$ cat src/rtl/pg_pkg.sv
// pg_pkg: state encoding and default timing constants for the power-gating controller
package pg_pkg;
    typedef logic [2:0] pg_state_t;
    localparam pg_state_t S_ACTIVE  = 3'd0;
    localparam pg_state_t S_SAVE    = 3'd1;
    localparam pg_state_t S_ISOLATE = 3'd2;
    localparam pg_state_t S_OFF     = 3'd3;
    localparam pg_state_t S_PWRUP   = 3'd4;
    localparam pg_state_t S_RESTORE = 3'd5;
    localparam pg_state_t S_DEISO   = 3'd6;
    localparam int unsigned DEF_CONFIRM_EPOCHS = 2;
    localparam int unsigned DEF_ISO_CYCLES     = 2;
    localparam int unsigned DEF_PWR_UP_CYCLES  = 8;
    localparam int unsigned DEF_MIN_SLEEP      = 16;
endpackage

$ cat src/rtl/pg_timer.sv
// pg_timer: 8-bit loadable down-counter; done marks the last cycle of a timed interval
module pg_timer (
    input  logic       clk,
    input  logic       rst_n,
    input  logic       load,
    input  logic [7:0] val,
    output logic       done
);
    logic [7:0] cnt;
    always_ff @(posedge clk or negedge rst_n)
        if (!rst_n) cnt <= '0;
        else cnt <= load ? val : (cnt != 8'd0 ? cnt - 8'd1 : cnt);
    assign done = cnt == 8'd1;
endmodule

$ cat src/rtl/pg_controller.sv
// pg_controller: prediction-driven power-gating sequencer with retention and isolation
module pg_controller import pg_pkg::*; #(
    parameter int unsigned CONFIRM_EPOCHS = DEF_CONFIRM_EPOCHS,
    parameter int unsigned ISO_CYCLES     = DEF_ISO_CYCLES,
    parameter int unsigned PWR_UP_CYCLES  = DEF_PWR_UP_CYCLES,
    parameter int unsigned MIN_SLEEP      = DEF_MIN_SLEEP
) (
    input  logic       clk,
    input  logic       rst_n,
    input  logic       epoch_tick,
    input  logic       predict,
    input  logic       busy,
    input  logic       wake_req,
    output logic       clk_en,
    output logic       ret_save,
    output logic       ret_restore,
    output logic       iso_en,
    output logic       pwr_en,
    output logic       ready,
    output logic       early_wake,
    output logic [7:0] early_cnt
);
    pg_state_t  st, nx;
    logic [3:0] conf;
    logic [7:0] res;
    logic       wake, hit, early, tload, tdone;
    assign wake  = busy | wake_req;
    assign hit   = epoch_tick & predict & ~busy & (conf + 4'd1 == 4'(CONFIRM_EPOCHS));
    assign early = (st == S_OFF) & wake & (res < 8'(MIN_SLEEP));
    assign tload = (st == S_SAVE && !wake) || (st == S_OFF && wake);
    always_comb begin
        nx = st;
        case (st)
            S_ACTIVE:  nx = hit ? S_SAVE : S_ACTIVE;
            S_SAVE:    nx = wake ? S_DEISO : S_ISOLATE;
            S_ISOLATE: nx = wake ? S_DEISO : (tdone ? S_OFF : S_ISOLATE);
            S_OFF:     nx = wake ? S_PWRUP : S_OFF;
            S_PWRUP:   nx = tdone ? S_RESTORE : S_PWRUP;
            S_RESTORE: nx = S_DEISO;
            default:   nx = S_ACTIVE;
        endcase
    end
    pg_timer u_timer (
        .clk  (clk),
        .rst_n(rst_n),
        .load (tload),
        .val  (st == S_SAVE ? 8'(ISO_CYCLES) : 8'(PWR_UP_CYCLES)),
        .done (tdone)
    );
    always_ff @(posedge clk or negedge rst_n) begin
        if (!rst_n) begin
            st         <= S_ACTIVE;
            conf       <= '0;
            res        <= '0;
            early_wake <= 1'b0;
            early_cnt  <= '0;
        end else begin
            st         <= nx;
            conf       <= (st != S_ACTIVE || busy || hit || (epoch_tick && !predict)) ? 4'd0 : (epoch_tick ? conf + 4'd1 : conf);
            res        <= st != S_OFF ? 8'd0 : (res == 8'hff ? res : res + 8'd1);
            early_wake <= early;
            early_cnt  <= (early && early_cnt != 8'hff) ? early_cnt + 8'd1 : early_cnt;
        end
    end
    // Isolation spans the whole unpowered window so pwr_en never drops while outputs float
    assign clk_en      = st == S_ACTIVE;
    assign ready       = st == S_ACTIVE;
    assign ret_save    = st == S_SAVE;
    assign ret_restore = st == S_RESTORE;
    assign pwr_en      = st != S_OFF;
    assign iso_en      = st == S_ISOLATE || st == S_OFF || st == S_PWRUP || st == S_RESTORE;
endmodule

$ cat config.mk
export PLATFORM = asap7
export DESIGN_NAME = pg_controller
export DESIGN_NICKNAME = d
export VERILOG_FILES = /design/src/rtl/pg_pkg.sv /design/src/rtl/pg_timer.sv /design/src/rtl/pg_controller.sv
export SDC_FILE = /design/constraint.sdc
export NUM_CORES = 1
export LEC_CHECK = 0
export ABC_AREA = 1
export BUFFER_PORTS_ARGS = -buffer_cell BUFx2_ASAP7_75t_R
export CORE_AREA = 1.5 1.5 8.9 9.1
export CORNER = BC
export CTS_CLUSTER_DIAMETER = 5
export DETAILED_ROUTE_END_ITERATION = 16
export DIE_AREA = 0 0 10.4 10.6
export PLACE_DENSITY = 0.79
export SETUP_SLACK_MARGIN = 40.0
export SLEW_MARGIN = 20
export SYNTH_ARGS = -nofsm -noshare
export SYNTH_HDL_FRONTEND = slang
export SYNTH_SLANG_ARGS = --single-unit
$ cat constraint.sdc
# times in ps, capacitances in fF
create_clock -name clk -period 270 [get_ports clk]
set_clock_uncertainty 5 [all_clocks]
set_input_delay 27 -clock clk [delete_from_list [all_inputs] [get_ports clk]]
set_output_delay 27 -clock clk [all_outputs]
set_load 1 [all_outputs]
==> results.ini <==
[run_status]
outcome=complete, no violations

[sta]
worstMarginPinSlew_ps=105
rsz0062_at_grt=false
slew_headroom_pct=67.1
drv_slew=0
final.period_utilization_pct=76.9
setup_viol=0
fmax_mhz=4820
tns_ps=0
layout_min_cycle_time_ps=208
setup_slack_ps=62.4
finalHoldViolCount=0

[grt]
first_global_vias=1781
grt.total_usage_pct=5.33
grt_pass1_wl_um=778
overflow=0
grt_max_degree=33

[setup_path]
crit_fanout=10
path_cells=INVx4 -> NOR2x2 -> NAND2x2 -> BUFx2
worst-path-buf-inv=2
crit_path_end_kind=output pin
crit_required_ps=238
cpLargestDelayFamily=flip-flops
crit_slowest_cell=DFFASRHQNx1
cp-start-kind=flip-flop
critPathKind=flip-flop to output pin
critPathArrivalTime_ps=176
max_stage_delay_ps=59

[cells_and_area]
nets=268
diodes=0
syn_to_final_growth_pct=17.4
n_fill_cell=307
final_layout_size_suffix_gt1_share_pct=22.8
fin_area_sq_um=34.0

[synth]
ys_ff_latch=32
yosys-top-cells-area=DFFASRHQNx1, NOR2x1, NAND2x1, AOI21x1, XOR2x2
synthSimpleGateAreaFrac_pct=32.3
synth-compound-area-share_pct=13.3
ys_seq_area_share_pct=41.9
synthTopCellsByCount=DFFASRHQNx1, NOR2x1, INVx1, NAND2x1, AOI21x1
synth_top_area_share_pct=41.9
synth_fa_ha_area_share_pct=0
syn_avg_cell_area_sq_um=0.141
synth_async_sr_flop_share_pct=100
ys.warnings.count=1
netlist_instances=206
synthesis.area_sq_um=29.0
synth_xor_area_share_pct=6.64
synth_ff_type=DFFASRHQNx1
ys_types=22
yosysTopAreaCell=DFFASRHQNx1
yosysMostFrequentCell=DFFASRHQNx1
synth_comb_area_leader=simple AND/OR/NAND/NOR gates

[cts]
clockBufferDepth=2
cts_root_buffer=BUFx2
tritoncts=built
clk_latency_ps=38
numCtsBuffers=5
cts_htree_levels=2
postCtsSetupBuffers=0
clkSinkCount=32
clk_pin_slew_worst_paths_ps=23

[floorplan]
design.core.area_sq_um=53.5
fp.dieW_um=10.4
initial_core_util_pct=54.1
die_h_um=10.6
io_pins=21
dieArea_sq_um=110
rows=27

[power]
clkPwrFrac_pct=24.3
powerDensity_nw_per_um2=14800
peakVddDrop_uv=3200
switching_share_pct=40.0
pwr-share-seq_pct=40.1
intPower_mw=0.303
pwr-share-comb_pct=35.7
power_switching_mw=0.202
p_leak_nw=16.1

[drt]
viasPerCell=5.77
wl_um=430
final_antenna_net_count=0
vias=1828
wire_per_inst_um=1.36
first_pass_iters=2
drc_errors=0
drtIter0Drc=28

[placement]
gp_congestion=0.528
portBuffers=20
hpwlAfterDp_um=337
pre_cts_slack_ps=72.5
placed_area_sq_um=33.2

[min_path]
hp-class=input port to asynchronous set/reset pin

[flow_run]
maxCapViolations=0

==> layout make-up <==
| type | count | area, sq um | share of cell area, % |
|---|---|---|---|
| clock buffers | 7 | 0.714 | 2.10 |
| repair buffers | 21 | 1.53 | 4.50 |
| inverters | 30 | 1.44 | 4.24 |
| clock inverters | 1 | 0.0729 | 0.214 |
| flip-flops and latches | 32 | 12.1 | 35.7 |
| tie cells | 32 | 1.40 | 4.11 |
| well taps | 54 | 1.57 | 4.63 |
| multi-input cells | 140 | 15.1 | 44.5 |
==> kinds of logic (layout without fill, tap and decap cells) <==
| logic type | after synthesis | after routing |
|---|---|---|
| and+or+nand+nor | 93 | 93 |
| other | 1 | 32 |
| DFF | 32 | 32 |
| buffers and inverters | 33 | 59 |
| xor gates and xnor gates | 12 | 12 |
| AOI/OAI and AO/OA | 35 | 35 |
==> final timing paths <==
kind,from,to,slack (ps),cells past startpoint
setup / recovery,st[2],pwr_en,62,4
min in group clk,predict,conf[0],8,3
hold reg to reg,u_timer.cnt[7],u_timer.cnt[7],40,1
setup reg to reg,st[2],early_cnt[0],69,7
max in group asynchronous,rst_n,res[1],228,2
hold / removal,rst_n,conf[0],7,2
==> cell usage in the layout, fill, tap and decap left out, types with 2 or more instances in the layout <==
cell type / synthesis / routed
NOR3x1: 5 / 5
AND4x1: 3 / 3
INVx1: 26 / 26
NOR2x2: 4 / 4
OAI21x1: 10 / 10
XNOR2x2: 3 / 3
TIEHIx1: 1 / 32
NAND2x2: 4 / 4
NOR2x1: 30 / 30
AOI21x1: 15 / 15
NAND3x1: 5 / 5
AND3x1: 10 / 10
AND2x2: 6 / 6
BUFx8: 0 / 2
BUFx2: 3 / 26
DFFASRHQNx1: 32 / 32
XOR2x2: 9 / 9
INVx2: 2 / 2
AO21x1: 9 / 9
NAND2x1: 26 / 26
==> worst reg2reg max path, stage delays in order, from the launching register on <==
cell and delay, ps:
DFFASRHQNx1 59, INVx4 17, NOR2x2 12, NAND2x2 27, NOR2x2 19, NAND2x2 24, NOR3x1 17, NOR2x1 9
==> through the flow <==
stage,utilization [%],std cells,total power [mW],hold slack (ps)
after CTS,63.5,317,0.507,6.65
final,63.5,317,0.504,7.46
after global routing,63.5,317,0.523,6.70
after global placement,61.9,308,0.385,39.8
after detailed placement,61.9,308,0.387,40.1
after floorplan,-,237,0.360,5.10
==> per-layer routing <==
metal  GRT usage [%]  wire length, um  part of all wire, %  vias to the layer above
M1                 -                -                    -                      725
M2              11.2              167                   39                     1003
M3              10.7              209                   49                       85
M4              2.27               41                  9.5                       15
M5              1.79               12                  2.8                        0
M6                 0                0                    0                        0
M7                 0                0                    0                        -
==> sequential cells by signal (all words and copies together), names as in the netlist <==
signal and flops:
u_timer.cnt 8, conf 4, st 3, res 8, early_wake 1, early_cnt 8
==> power by group through the flow <==
stage               Combinational (mW)  Sequential, mW  Clock (mW)
global placement                 0.180           0.205           0
global route                     0.190           0.204       0.129
finish                           0.180           0.202       0.122
floorplan                        0.158           0.202           0
CTS                              0.182           0.202       0.124
detailed placement               0.181           0.205           0
==> timing repair <==
item | in CTS | in global routing
hold endpoints to repair | 1 | 0
hold buffers | 1 | 0
resized for setup | 0 | 0
No activity file was read; power rests on OpenSTA's default activity.
